### src/rtl/idli_nibble_ser_m.sv
// Instruction nibble serializer: streams a 16-bit instruction word, plus an optional
// 16-bit immediate, one nibble per cycle towards the decoder.
// Optional feature macro: IDLI_SER_PARITY_EN adds o_ser_par, the instruction parity bit
// shown alongside the final nibble of each instruction.
module idli_nibble_ser_m #(
   parameter bit          LSB_FIRST = 1'b1,
   parameter int unsigned GAP       = 0
) (
   input  logic        i_ser_gck,
   input  logic        i_ser_rst,
   input  logic [15:0] i_ser_ins,
   input  logic [15:0] i_ser_imm,
   input  logic        i_ser_has_imm,
   input  logic        i_ser_ins_vld,
   output logic        o_ser_ins_rdy,
   output logic [3:0]  o_ser_enc,
   output logic        o_ser_enc_vld,
   input  logic        i_ser_enc_rdy,
   output logic        o_ser_sot,
`ifdef IDLI_SER_PARITY_EN
   output logic        o_ser_par,
`endif
   output logic        o_ser_busy
);

   typedef enum logic [1:0] {StIdle, StIns, StImm, StGap} state_e;

   localparam bit NoGap = (GAP == 0);
   // The IDLE cycle that accepts the next word is the last of the GAP idle cycles,
   // so the GAP state itself only lasts GAP-1 cycles.
   localparam logic [2:0] GapLast = (GAP > 1) ? 3'(GAP - 2) : 3'd0;

   state_e      state_q;
   logic [1:0]  cnt_q;
   logic [2:0]  gap_cnt_q;
   logic [15:0] ins_q;
   logic [15:0] imm_q;
   logic        has_imm_q;
   logic [3:0]  enc_q;
   logic        vld_q;
   logic        sot_q;
   logic        busy_q;

   logic xfer;
   logic last_nib;
   logic ins_rdy;
   logic accept;

   // Nibble idx of a word in stream order.
   function automatic logic [3:0] nib(input logic [15:0] w, input logic [1:0] idx);
      logic [1:0] k;
      k = LSB_FIRST ? idx : 2'd3 - idx;
      unique case (k)
         2'd0:    return w[3:0];
         2'd1:    return w[7:4];
         2'd2:    return w[11:8];
         default: return w[15:12];
      endcase
   endfunction

   // Handshakes; ready may rise during the final nibble transfer for a bubble-free stream.
   always_comb begin
      xfer     = vld_q && i_ser_enc_rdy;
      last_nib = (cnt_q == 2'd3) &&
                 ((state_q == StIns && !has_imm_q) || state_q == StImm);
      ins_rdy  = (state_q == StIdle) || (NoGap && xfer && last_nib);
      accept   = i_ser_ins_vld && ins_rdy;
   end

   // Serializer FSM with registered nibble outputs.
   always_ff @(posedge i_ser_gck) begin
      if (i_ser_rst) begin
         state_q   <= StIdle;
         cnt_q     <= 2'd0;
         gap_cnt_q <= 3'd0;
         ins_q     <= 16'h0;
         imm_q     <= 16'h0;
         has_imm_q <= 1'b0;
         enc_q     <= 4'h0;
         vld_q     <= 1'b0;
         sot_q     <= 1'b0;
         busy_q    <= 1'b0;
      end else if (accept) begin
         state_q   <= StIns;
         cnt_q     <= 2'd0;
         ins_q     <= i_ser_ins;
         imm_q     <= i_ser_imm;
         has_imm_q <= i_ser_has_imm;
         enc_q     <= nib(i_ser_ins, 2'd0);
         vld_q     <= 1'b1;
         sot_q     <= 1'b1;
         busy_q    <= 1'b1;
      end else begin
         unique case (state_q)
            StIdle: ;
            StIns, StImm: begin
               if (xfer) begin
                  sot_q <= 1'b0;
                  if (cnt_q != 2'd3) begin
                     cnt_q <= cnt_q + 2'd1;
                     enc_q <= nib((state_q == StIns) ? ins_q : imm_q, cnt_q + 2'd1);
                  end else if (state_q == StIns && has_imm_q) begin
                     state_q <= StImm;
                     cnt_q   <= 2'd0;
                     enc_q   <= nib(imm_q, 2'd0);
                  end else if (GAP > 1) begin
                     state_q   <= StGap;
                     cnt_q     <= 2'd0;
                     gap_cnt_q <= 3'd0;
                     enc_q     <= 4'h0;
                     vld_q     <= 1'b0;
                  end else begin
                     state_q <= StIdle;
                     cnt_q   <= 2'd0;
                     enc_q   <= 4'h0;
                     vld_q   <= 1'b0;
                     busy_q  <= 1'b0;
                  end
               end
            end
            StGap: begin
               if (gap_cnt_q == GapLast) begin
                  state_q <= StIdle;
                  busy_q  <= 1'b0;
               end else begin
                  gap_cnt_q <= gap_cnt_q + 3'd1;
               end
            end
            default: state_q <= StIdle;
         endcase
      end
   end

   assign o_ser_ins_rdy = ins_rdy;
   assign o_ser_enc     = enc_q;
   assign o_ser_enc_vld = vld_q;
   assign o_ser_sot     = sot_q;
   assign o_ser_busy    = busy_q;

`ifdef IDLI_SER_PARITY_EN
   logic par_q;
   logic fin_nxt;

   // Next nibble shown is the final one of the instruction.
   assign fin_nxt = xfer && (cnt_q == 2'd2) &&
                    (state_q == StImm || (state_q == StIns && !has_imm_q));

   // Parity is raised with the final nibble and held through any stall on it.
   always_ff @(posedge i_ser_gck) begin
      if (i_ser_rst) begin
         par_q <= 1'b0;
      end else if (accept) begin
         par_q <= 1'b0;
      end else if (fin_nxt) begin
         par_q <= (^ins_q) ^ (has_imm_q & (^imm_q));
      end else if (xfer) begin
         par_q <= 1'b0;
      end
   end

   assign o_ser_par = par_q;
`endif

endmodule

### config.mk
export PLATFORM = asap7
export DESIGN_NAME = idli_nibble_ser_m
export DESIGN_NICKNAME = d
export VERILOG_FILES = /design/src/rtl/idli_nibble_ser_m.sv
export SDC_FILE = /design/constraint.sdc
export NUM_CORES = 1
export LEC_CHECK = 0
export ABC_CLOCK_PERIOD_IN_PS = 385
export BUFFER_PORTS_ARGS = -buffer_cell BUFx2_ASAP7_75t_R
export CAP_MARGIN = 20
export CORE_ASPECT_RATIO = 0.7
export CORE_UTILIZATION = 50
export CORNER = TC
export DETAILED_ROUTE_END_ITERATION = 16
export GPL_TIMING_DRIVEN = 0
export PLACE_DENSITY = 0.74
export SLEW_MARGIN = 20
export SYNTH_ARGS = -nofsm -noshare
export SYNTH_HDL_FRONTEND = slang
export SYNTH_SLANG_ARGS = --single-unit
### constraint.sdc
# times in ps, capacitances in fF
create_clock -name i_ser_gck -period 385 [get_ports i_ser_gck]
set_clock_uncertainty 10 [all_clocks]
set_input_delay 77 -clock i_ser_gck [delete_from_list [all_inputs] [get_ports i_ser_gck]]
set_output_delay 77 -clock i_ser_gck [all_outputs]
set_load 3 [all_outputs]
# Word level (Yosys, flattened, before mapping)
# Cells that the tools add are included.
# op_classes
n_eq_ne	16
add_sub_neg	2
bitwise	2
muxes	25
reduce_logical	25
# ops
cell	count
$mux 4	5
$mux 16	1
$ne 2x2->1 const B	6
$ne 3x3->1 const B	4
$pmux 4 s3	1
$reduce_and 4->1	3
$mux 1	11
$mux 2	5
$eq 2x2->1 const B	4
$logic_and 1x1->1	6
$reduce_bool 2->1	3
$reduce_and 5->1	1
$eq 2x1->1 const B	2
$logic_not 2->1	2
$pmux 2 s2	1
$reduce_and 2->1	2
$reduce_or 2->1	2
$add 3x1->3 const B	1
$logic_not 3->1	1
$reduce_and 3->1	1
$reduce_bool 3->1	1
$add 2x1->2 const B	1
$logic_or 1x1->1	2
$not 1->1	2
other kinds (2)	2
# word_totals
input_bits	37
wordCells	81
output_inout_bits	8
register_bits	47

# Logic depth before layout (Yosys ltp)
# Gate-level depths: netlist of run 1.
# logic_depth
depth_word	9
depth_mapped	8
ltp_nobuf	5

# Worst setup path after synthesis of run 1
# No wires, ideal clock.
# synth_timing
path_type	reg2reg
start	register cnt_q[0]
end	register imm_q[10]
setup_slack_ps	79.4
stages_incl_launch_ff	8
period_less_slack_ps	305.6
arrival_time_ps	275.5
required_time_ps	354.9
setup_ps	20.1
path_buffers	2
cell_sequence	DFFHQNx1 > OR2x2 > OR4x1 > AO221x1 > BUFx3 > BUFx2 > NAND2x1 > OA211x2
# synth_via
elab_chain_len	5
# synth_lines
item	line_no	text
start, declared	34	logic [1:0] cnt_q;
start signal, assigned	100	cnt_q <= cnt_q + 2'd1;
$eq 2x2->1	64	last_nib = (cnt_q == 2'd3) &&
$logic_and 1x1->1	64	
$logic_and 1x1->1	66	ins_rdy = (state_q == StIdle) || (NoGap && xfer && last_nib);
$logic_or 1x1->1	66	
$logic_and 1x1->1	67	accept = i_ser_ins_vld && ins_rdy;
end signal, assigned	87	imm_q <= i_ser_imm;
end, declared	37	logic [15:0] imm_q;
# Every way passes these cells.
# A chain may end at the register's enable or synchronous reset.

# Final worst setup path of run 1
# layout_timing
start	register state_q[1]
end	output port o_ser_ins_rdy
# layout_via
elab_chain_len	6
elab_cells_between_ends	8
cone_classes	eq/ne: 2; reduce/logical: 6
# layout_lines
item	line_no	text
start, declared	33	state_e state_q;
start signal, assigned	73	state_q <= StIdle;
start signal, assigned	84	state_q <= StIns;
start signal, assigned	103	state_q <= StImm;
$eq 2x1->1	65	((state_q == StIns && !has_imm_q) || state_q == StImm);
$logic_and 1x1->1	65	
$logic_or 1x1->1	65	
$logic_and 1x1->1	64	
$logic_and 1x1->1	66	
$logic_or 1x1->1 (*)	66	
end, declared	15	output logic o_ser_ins_rdy,
# Mark *: on every way between the ends. The rest lies on a longest branch, timed or not.

==> flow_metrics.env, run 1 <==
export IMPL_clockBufferDepth=2
export IMPL_synth_nets=266
export IMPL_insertedDiodeCount=0
export IMPL_yosysWarnings=1
export IMPL_worstRegToRegCells=8
export IMPL_cts_made_buffers=5
export IMPL_peakVddDrop_mv=3.74
export IMPL_yosysTopAreaCell="DFFHQNx1"
export IMPL_ys_types=27
export IMPL_worstMarginPinSlew_ps=93.3
export IMPL_rsz0062_at_grt="no"
export IMPL_holdWs_ps=30.4
export IMPL_first_pass_iters=4
export IMPL_hold_class="input pin to register"
export IMPL_htree_levels=2
export IMPL_drv_cap=0
export IMPL_synth_area_um2=30.6
export IMPL_synth_seq_cells=43
export IMPL_synth_top_area_share_pct=41.0
export IMPL_required_ps=298
export IMPL_dr_wl_m4_um=70
export IMPL_clk_pin_slew_worst_paths_ps=39
export IMPL_avgSynthCellArea_um2=0.134
export IMPL_critPathMostFrequentCell="BUFx2"
export IMPL_powerDensity_nw_per_um2=7850
export IMPL_die_h_um=8.55
export IMPL_critical_path_endpoint_type="output port"
export IMPL_slew_headroom_pct=70.8
export IMPL_floorplan_initialDensity_pct=53.1
export IMPL_period_share_pct=97.6
export IMPL_crit_start="state_q[1]$_SDFFE_PP0P_"
export IMPL_r2r_start="state_q[1]$_SDFFE_PP0P_"
export IMPL_place_inst=318
export IMPL_setup_tns_ps=0
export IMPL_cts_tree="built"
export IMPL_gp_congestion=0.567
export IMPL_ys_flop_type="DFFHQNx1"
export IMPL_viasPerCell=7.05
export IMPL_slowest_stage="DFFHQNx2"
export IMPL_cts_sinks=43
export IMPL_wirelength_um=621
export IMPL_ys_async_sr_fraction_pct=0
export IMPL_cts_root_buf="BUFx2"
export IMPL_place_hpwl_um=476
export IMPL_finalSetupViolations=0
export IMPL_yosys_top_cells_count="DFFHQNx1, NAND2x1, OA211x2"
export IMPL_finalNetCount=320
export IMPL_cp_cell_sequence="BUFx2 -> INVx1 -> OR3x1 -> AO32x1 -> BUFx2"
export IMPL_synthToLayoutAreaGrowth_pct=18.3
export IMPL_fp_dieW_um=11.4
export IMPL_detail_route_antenna_nets=0
export IMPL_io_buffer_count=43
export IMPL_cp_arrival_ps=289
export IMPL_grt_usage_pct=8.24
export IMPL_grt_overflow=0
export IMPL_min_delay_path_depth=2
export IMPL_slew_viol_final=0
export IMPL_route_vias_total=2321
export IMPL_die_area_um2=97.0
export IMPL_fin_crit_ps=376
export IMPL_crit_type="register to output port"
export IMPL_final_layout_size_suffix_gt1_share_pct=44.2
export IMPL_rows=23
export IMPL_instances_no_fill=329
export IMPL_drtIter0Drc=86
export IMPL_status="finished clean"
export IMPL_startpoint_type="register"
export IMPL_critPathMaxFanout=10
export IMPL_grt_max_degree=13
export IMPL_max_freq_ghz=2.66
export IMPL_ios=45
export IMPL_leakage_nw=30.4
export IMPL_grt_pass1_wl_um=982
export IMPL_slowest_delay_ps=73
export IMPL_highest_layer="M5"
export IMPL_coreArea_um2=57.7
export IMPL_wl_m3_um=251
export IMPL_hold_start="i_ser_rst"
export IMPL_route_detailed_drc=0
export IMPL_grt_pass1_vias=2162
export IMPL_netlist_instances=229
export IMPL_clock_latency_ps=55
export IMPL_hold_viol_final=0
export IMPL_synth_area_top_cells="DFFHQNx1, OA211x2, NAND2x1"
export IMPL_synth_most_common_cell="DFFHQNx1"
export IMPL_wl_m2_um=275
export IMPL_avgRoutedWirePerCell_um=1.89
export IMPL_seq_area_frac_synth_pct=41.0
==> logic make-up after synthesis <==
family                    synth area share, %
and+or+nand+nor                          23.9
xor gates and xnor gates                 2.67
DFF                                      41.0
buffers and inverters                    7.15
AOI/OAI and AO/OA                        25.3
==> final cells by class <==
| class | count | area [um^2] |
|---|---|---|
| buffer | 18 | 1.50 |
| sequential | 43 | 12.6 |
| clock buffer | 7 | 0.685 |
| tap | 46 | 1.34 |
| fill | 327 | 21.5 |
| multi-input combinational | 151 | 15.9 |
| inverter | 17 | 0.758 |
| timing repair buffer | 47 | 3.48 |
==> sequential cells by signal (all words and copies together) (netlist names) <==
signal         count
o_ser_sot          1
imm_q             16
o_ser_enc          4
o_ser_enc_vld      1
state_q            2
cnt_q              2
ins_q             12
o_ser_busy         1
gap_cnt_q          3
has_imm_q          1
==> layer usage <==
layer | track usage [%] | vias up
M4 | 3.56 | 29
M5 | 2.35 | 0
M7 | 0 | -
M1 | - | 916
M6 | 0 | 0
M3 | 13.7 | 160
M2 | 20.9 | 1216
==> critical path, delay by kind of cell (launching register included) <==
| family | cells | cell delay (ps) |
|---|---|---|
| buffers and inverters | 3 | 85 |
| and+or+nand+nor | 1 | 40 |
| DFF | 1 | 73 |
| AOI/OAI and AO/OA | 1 | 35 |
==> through the flow <==
stage | setup WS, ps | total power [mW] | area [um^2] | utilization, %
2_1_floorplan | 79.4 | 0.204 | 30.6 | -
3_3_place_gp | 59.3 | 0.218 | 35.1 | 60.8
3_5_place_dp | 59.2 | 0.219 | 35.1 | 60.8
4_1_cts | 0.804 | 0.284 | 35.9 | 62.2
5_1_grt | 0.0759 | 0.292 | 36.2 | 62.8
6_report | 9.38 | 0.284 | 36.2 | 62.8
==> placed cells by master, fill, tap and decap left out, drive strengths merged, types with 3 or more instances in the layout <==
cell / instances
OA211: 35
AO32: 4
BUF: 72
AND4: 4
OR2: 3
OR3: 16
OAI21: 4
AND2: 3
AOI21: 7
OA21: 5
AOI211: 3
OR4: 6
NOR2: 7
AND3: 7
XOR2: 3
DFFHQN: 43
NAND2: 36
INV: 17
==> worst paths after layout <==
check	end	slack, ps
max	o_ser_ins_rdy	9
max reg2reg	imm_q[9]$_SDFFE_PP0P_	45
min reg2reg	o_ser_busy$_SDFFE_PP0P_	57
min	o_ser_enc_vld$_SDFFE_PP0P_	30
==> report_power, final <==
part	internal (mW)	switching (mW)	total [mW]
Combinational	0.0316	0.0289	0.0605
Clock	0.0289	0.0411	0.0699
Sequential	0.146	0.00815	0.154
Total	0.206	0.0781	0.284
==> what timing repair did <==
action,CTS,global route
pin swaps,0,0
setup buffers,1,3
cloned,0,0
gates resized for setup,1,3
hold endpoints to repair,0,0
setup endpoints to repair,1,1
hold buffers,0,0
(Power assumes the default switching activity.)
==> inputs of run 2 (changes only) <==
Settings changed: GPL_TIMING_DRIVEN 0 to default.
==> run 2 against run 1 <==
  * Sequential share of layout area increased by 0.85 points
  * Combinational power down 6.8%
  * Core utilization decreased by 1.6 points
  * Power fell by 1.2%
  * Critical endpoint unchanged
  * Highest routed layer unchanged
==> flow_metrics.env, run 2 (synthesis gave the netlist of run 1 again) <==
export IMPL_powerDensity_nw_per_um2=7950
export IMPL_die_area_um2=97.0
export IMPL_htree_levels=2
export IMPL_cp_cell_sequence="BUFx3 -> XOR2x2 -> AND3x1 -> AO32x1 -> BUFx2"
export IMPL_wl_m3_um=228
export IMPL_leakage_nw=29.3
export IMPL_coreArea_um2=57.7
export IMPL_drv_cap=0
export IMPL_avgRoutedWirePerCell_um=1.82
export IMPL_fin_crit_ps=372
export IMPL_floorplan_initialDensity_pct=53.1
export IMPL_cp_arrival_ps=285
export IMPL_clk_pin_slew_worst_paths_ps=38
export IMPL_first_pass_iters=4
export IMPL_hold_start="i_ser_ins[3]"
export IMPL_r2r_start="state_q[0]$_SDFFE_PP0P_"
export IMPL_worstMarginPinSlew_ps=123
export IMPL_dr_wl_m4_um=73
export IMPL_wl_m2_um=249
export IMPL_rows=23
export IMPL_post_cts_setup_buffers=0
export IMPL_final_layout_size_suffix_gt1_share_pct=41.9
export IMPL_io_buffer_count=44
export IMPL_slowest_stage="DFFHQNx1"
export IMPL_critPathMaxFanout=7
export IMPL_crit_buf_inv=2
export IMPL_period_share_pct=96.6
export IMPL_slowest_delay_ps=80
export IMPL_die_h_um=8.55
export IMPL_setup_tns_ps=0
export IMPL_grt_max_degree=22
export IMPL_top_register="imm_q"
export IMPL_grt_usage_pct=7.80
export IMPL_drtIter0Drc=63
export IMPL_required_ps=298
export IMPL_hold_class="input pin to register"
export IMPL_crit_family="flip-flops"
export IMPL_instances_no_fill=318
export IMPL_layout_common_cells="BUFx2, DFFHQNx1, NAND2x1"
export IMPL_dp_slack_ps=52.6
export IMPL_synthToLayoutAreaGrowth_pct=15.3
export IMPL_detail_route_antenna_nets=0
export IMPL_holdWs_ps=29.0
export IMPL_peakVddDrop_mv=3.24
export IMPL_clock_latency_ps=55
export IMPL_viasPerCell=7.06
export IMPL_slew_viol_final=0
export IMPL_max_freq_ghz=2.69
export IMPL_insertedDiodeCount=0
export IMPL_hold_viol_final=0
export IMPL_layout_commonest_cell="BUFx2"
export IMPL_rsz0062_at_grt="no"
export IMPL_finalNetCount=308
export IMPL_crit_start="state_q[0]$_SDFFE_PP0P_"
export IMPL_cts_resized=0
export IMPL_cts_root_buf="BUFx2"
export IMPL_grt_pass1_wl_um=942
export IMPL_cts_sinks=43
export IMPL_largest_register_ffs=16
export IMPL_fp_dieW_um=11.4
export IMPL_route_vias_total=2246
export IMPL_wirelength_um=579
export IMPL_route_detailed_drc=0
export IMPL_critical_path_endpoint_type="output port"
export IMPL_postCtsHoldBufs=0
export IMPL_crit_type="register to output port"
export IMPL_grt_pass1_vias=2087
export IMPL_postLayoutSetupSlackWorst_ps=13.2
export IMPL_status="finished clean"
export IMPL_total_power_mw=0.281
export IMPL_cts_tree="built"
export IMPL_clockBufferDepth=2
export IMPL_gp_congestion=0.527
export IMPL_place_hpwl_um=433
export IMPL_ios=45
export IMPL_startpoint_type="register"
export IMPL_slew_headroom_pct=61.6
export IMPL_place_inst=310
export IMPL_cts_made_buffers=5
export IMPL_finalSetupViolations=0
export IMPL_grt_overflow=0
run 2: stage by stage:
stage | cell area, um^2 | utilization (%)
after floorplan | 30.6 | -
after global placement | 34.6 | 60.0
after detailed placement | 34.6 | 60.0
after CTS | 35.3 | 61.2
after global routing | 35.3 | 61.2
final | 35.3 | 61.2
run 2: area by class of cell:
cell class	count	area, um^2
multi-input cells	151	15.9
fillers	322	22.4
well taps	46	1.34
repair buffers	53	4.05
inverters	17	0.758
clock buffers	8	0.714
flip-flops and latches	43	12.5
run 2: where the power goes:
part           switching, mW  internal, mW
combinational         0.0272        0.0292
clock                 0.0411        0.0291
sequential           0.00844         0.146
run 2: path summary, 6_finish.rpt:
kind	to	slack [ps]	depth (start not counted)
max	o_ser_ins_rdy	13	5
min	o_ser_enc[3]$_SDFFE_PP0P_	29	2
max reg2reg	ins_q[5]$_SDFFE_PP0P_	49	6
min reg2reg	o_ser_busy$_SDFFE_PP0P_	57	3
run 2: worst reg2reg max path, stage by stage (launching register included):
cell and delay (ps):
DFFHQNx1 80, XNOR2x1 32, OR4x1 48, AO221x2 62, BUFx3 47, NAND2x1 18, OA211x2 28
run 2: layer usage:
metal	track usage [%]	vias to the layer above	part of all wire [%]
M7	0	-	0
M6	0	0	0
M1	-	893	-
M4	3.73	32	13
M5	3.22	0	4.7
M3	12.3	139	39
M2	19.5	1182	43
==> inputs of run 3 (changes only) <==
Settings changed: CORE_MARGIN from default to 2.
==> run 3 against run 2 <==
  * Global-route usage shrank 2.4 points
  * Flip-flop and latch count is the same
  * Die area is 45% higher
  * Cell count fell by 0.31%
  * Clock-buffer cell count is the same
  * Power shrank 1.4%
  * Critical path type unchanged
  * Largest cell class unchanged
  * Largest power group unchanged
==> flow_metrics.env, run 3 (synthesis gave the netlist of run 1 again) <==
export IMPL_crit_family="buffers and inverters"
export IMPL_path_depth=5
export IMPL_hold_viol_final=0
export IMPL_holdWs_ps=30.3
export IMPL_critPathMaxFanout=13
export IMPL_cp_arrival_ps=279
export IMPL_post_cts_setup_buffers=0
export IMPL_dp_slack_ps=51.2
export IMPL_drv_cap=0
export IMPL_clk_pin_slew_worst_paths_ps=37
export IMPL_fp_dieW_um=13.4
export IMPL_slew_headroom_pct=60.5
export IMPL_seq_area_um2=12.5
export IMPL_insertedDiodeCount=0
export IMPL_finalNetCount=307
export IMPL_critical_path_endpoint_type="output port"
export IMPL_clock_latency_ps=54
export IMPL_worstMarginPinSlew_ps=126
export IMPL_largest_register_ffs=16
export IMPL_rsz0062_at_grt="no"
export IMPL_crit_type="register to output port"
export IMPL_peakVddDrop_mv=3.19
export IMPL_grt_pass1_vias=2030
export IMPL_drtIter0Drc=69
export IMPL_cts_sinks=43
export IMPL_worstRegToRegCells=7
export IMPL_fin_crit_ps=366
export IMPL_route_vias_total=2250
export IMPL_cts_made_buffers=5
export IMPL_setup_worst_path_end="o_ser_ins_rdy"
export IMPL_die_area_um2=141
export IMPL_period_share_pct=95.0
export IMPL_wirelength_um=622
export IMPL_cts_resized=0
export IMPL_floorplan_initialDensity_pct=53.1
export IMPL_multi_input_area_um2=15.9
export IMPL_cp_cell_sequence="BUFx3 -> INVx1 -> OR3x1 -> AO32x1 -> BUFx2"
export IMPL_grt_max_degree=33
export IMPL_postCtsHoldBufs=0
export IMPL_grt_overflow=0
export IMPL_layout_commonest_cell="BUFx2"
export IMPL_htree_levels=2
export IMPL_max_freq_ghz=2.73
export IMPL_rows=23
export IMPL_place_hpwl_um=475
export IMPL_hold_class="input pin to register"
export IMPL_n_fill_cell=318
export IMPL_total_power_mw=0.277
export IMPL_detail_route_antenna_nets=0
export IMPL_synthToLayoutAreaGrowth_pct=14.9
export IMPL_die_h_um=10.5
export IMPL_io_buffer_count=44
export IMPL_cts_root_buf="BUFx2"
export IMPL_slew_viol_final=0
export IMPL_slowest_stage="DFFHQNx1"
export IMPL_postLayoutSetupSlackWorst_ps=19.3
export IMPL_hold_start="i_ser_ins[2]"
export IMPL_top_register="imm_q"
export IMPL_r2r_start="state_q[0]$_SDFFE_PP0P_"
export IMPL_rrSetupSlack_ps=54
export IMPL_viasPerCell=7.10
export IMPL_startpoint_type="register"
export IMPL_slowest_delay_ps=66
export IMPL_layout_common_cells="BUFx2, DFFHQNx1, NAND2x1"
export IMPL_final_util_pct=61.0
export IMPL_avgRoutedWirePerCell_um=1.96
export IMPL_setup_tns_ps=0
export IMPL_first_pass_iters=3
export IMPL_gp_congestion=0.577
export IMPL_reg2reg_to="imm_q[12]$_SDFFE_PP0P_"
export IMPL_status="finished clean"
export IMPL_coreArea_um2=57.7
export IMPL_route_detailed_drc=0
export IMPL_final_layout_size_suffix_gt1_share_pct=41.7
export IMPL_clockBufferDepth=2
export IMPL_grt_usage_pct=5.40
export IMPL_ios=45
export IMPL_finalSetupViolations=0
export IMPL_crit_start="state_q[1]$_SDFFE_PP0P_"
export IMPL_powerDensity_nw_per_um2=7870
export IMPL_leakage_nw=29.1
export IMPL_required_ps=298
export IMPL_grt_pass1_wl_um=1000
export IMPL_cts_tree="built"
export IMPL_crit_buf_inv=3
## run 3: cell types whose count changed in the layout (fill, tap and decap cells not counted), sizes merged
cell / previous run / this run
BUF: 61 / 60
## run 3: through the flow
stage          instances  cell area (um^2)
4_1_cts              317              35.2
6_report             317              35.2
2_1_floorplan        229              30.6
5_1_grt              317              35.2
3_5_place_dp         309              34.5
3_3_place_gp         309              34.5
## run 3: worst min path at each step
| stage | end | slack [ps] | cells past startpoint |
|---|---|---|---|
| after floorplan | o_ser_enc_vld$_SDFFE_PP0P_ | 60 | 2 |
| after global placement | o_ser_busy$_SDFFE_PP0P_ | 57 | 3 |
| after detailed placement | o_ser_busy$_SDFFE_PP0P_ | 57 | 3 |
| after CTS | state_q[0]$_SDFFE_PP0P_ | 29 | 2 |
| after global routing | o_ser_enc[2]$_SDFFE_PP0P_ | 26 | 2 |
| final | o_ser_enc[2]$_SDFFE_PP0P_ | 30 | 2 |
## run 3: metal layers
| metal | routed length (um) | GRT usage (%) | vias to the layer above |
|---|---|---|---|
| M6 | 0 | 0 | 0 |
| M5 | 25 | 1.84 | 0 |
| M2 | 273 | 13.5 | 1201 |
| M3 | 253 | 8.45 | 133 |
| M1 | - | - | 891 |
| M4 | 69 | 2.77 | 25 |
| M7 | 0 | 0 | - |
## run 3: final cells by class
| type | instances | share of cell area, % |
|---|---|---|
| Sequential cell | 43 | 35.7 |
| Tap cell | 46 | 3.81 |
| Timing Repair Buffer | 52 | 11.3 |
| Clock buffer | 8 | 1.91 |
| Inverter | 17 | 2.16 |
| Multi-Input combinational cell | 151 | 45.2 |
## run 3: power by group
group	switching, mW	internal (mW)
registers	0.00798	0.146
logic	0.0276	0.0289
clock network	0.0414	0.0252
total	0.0770	0.200
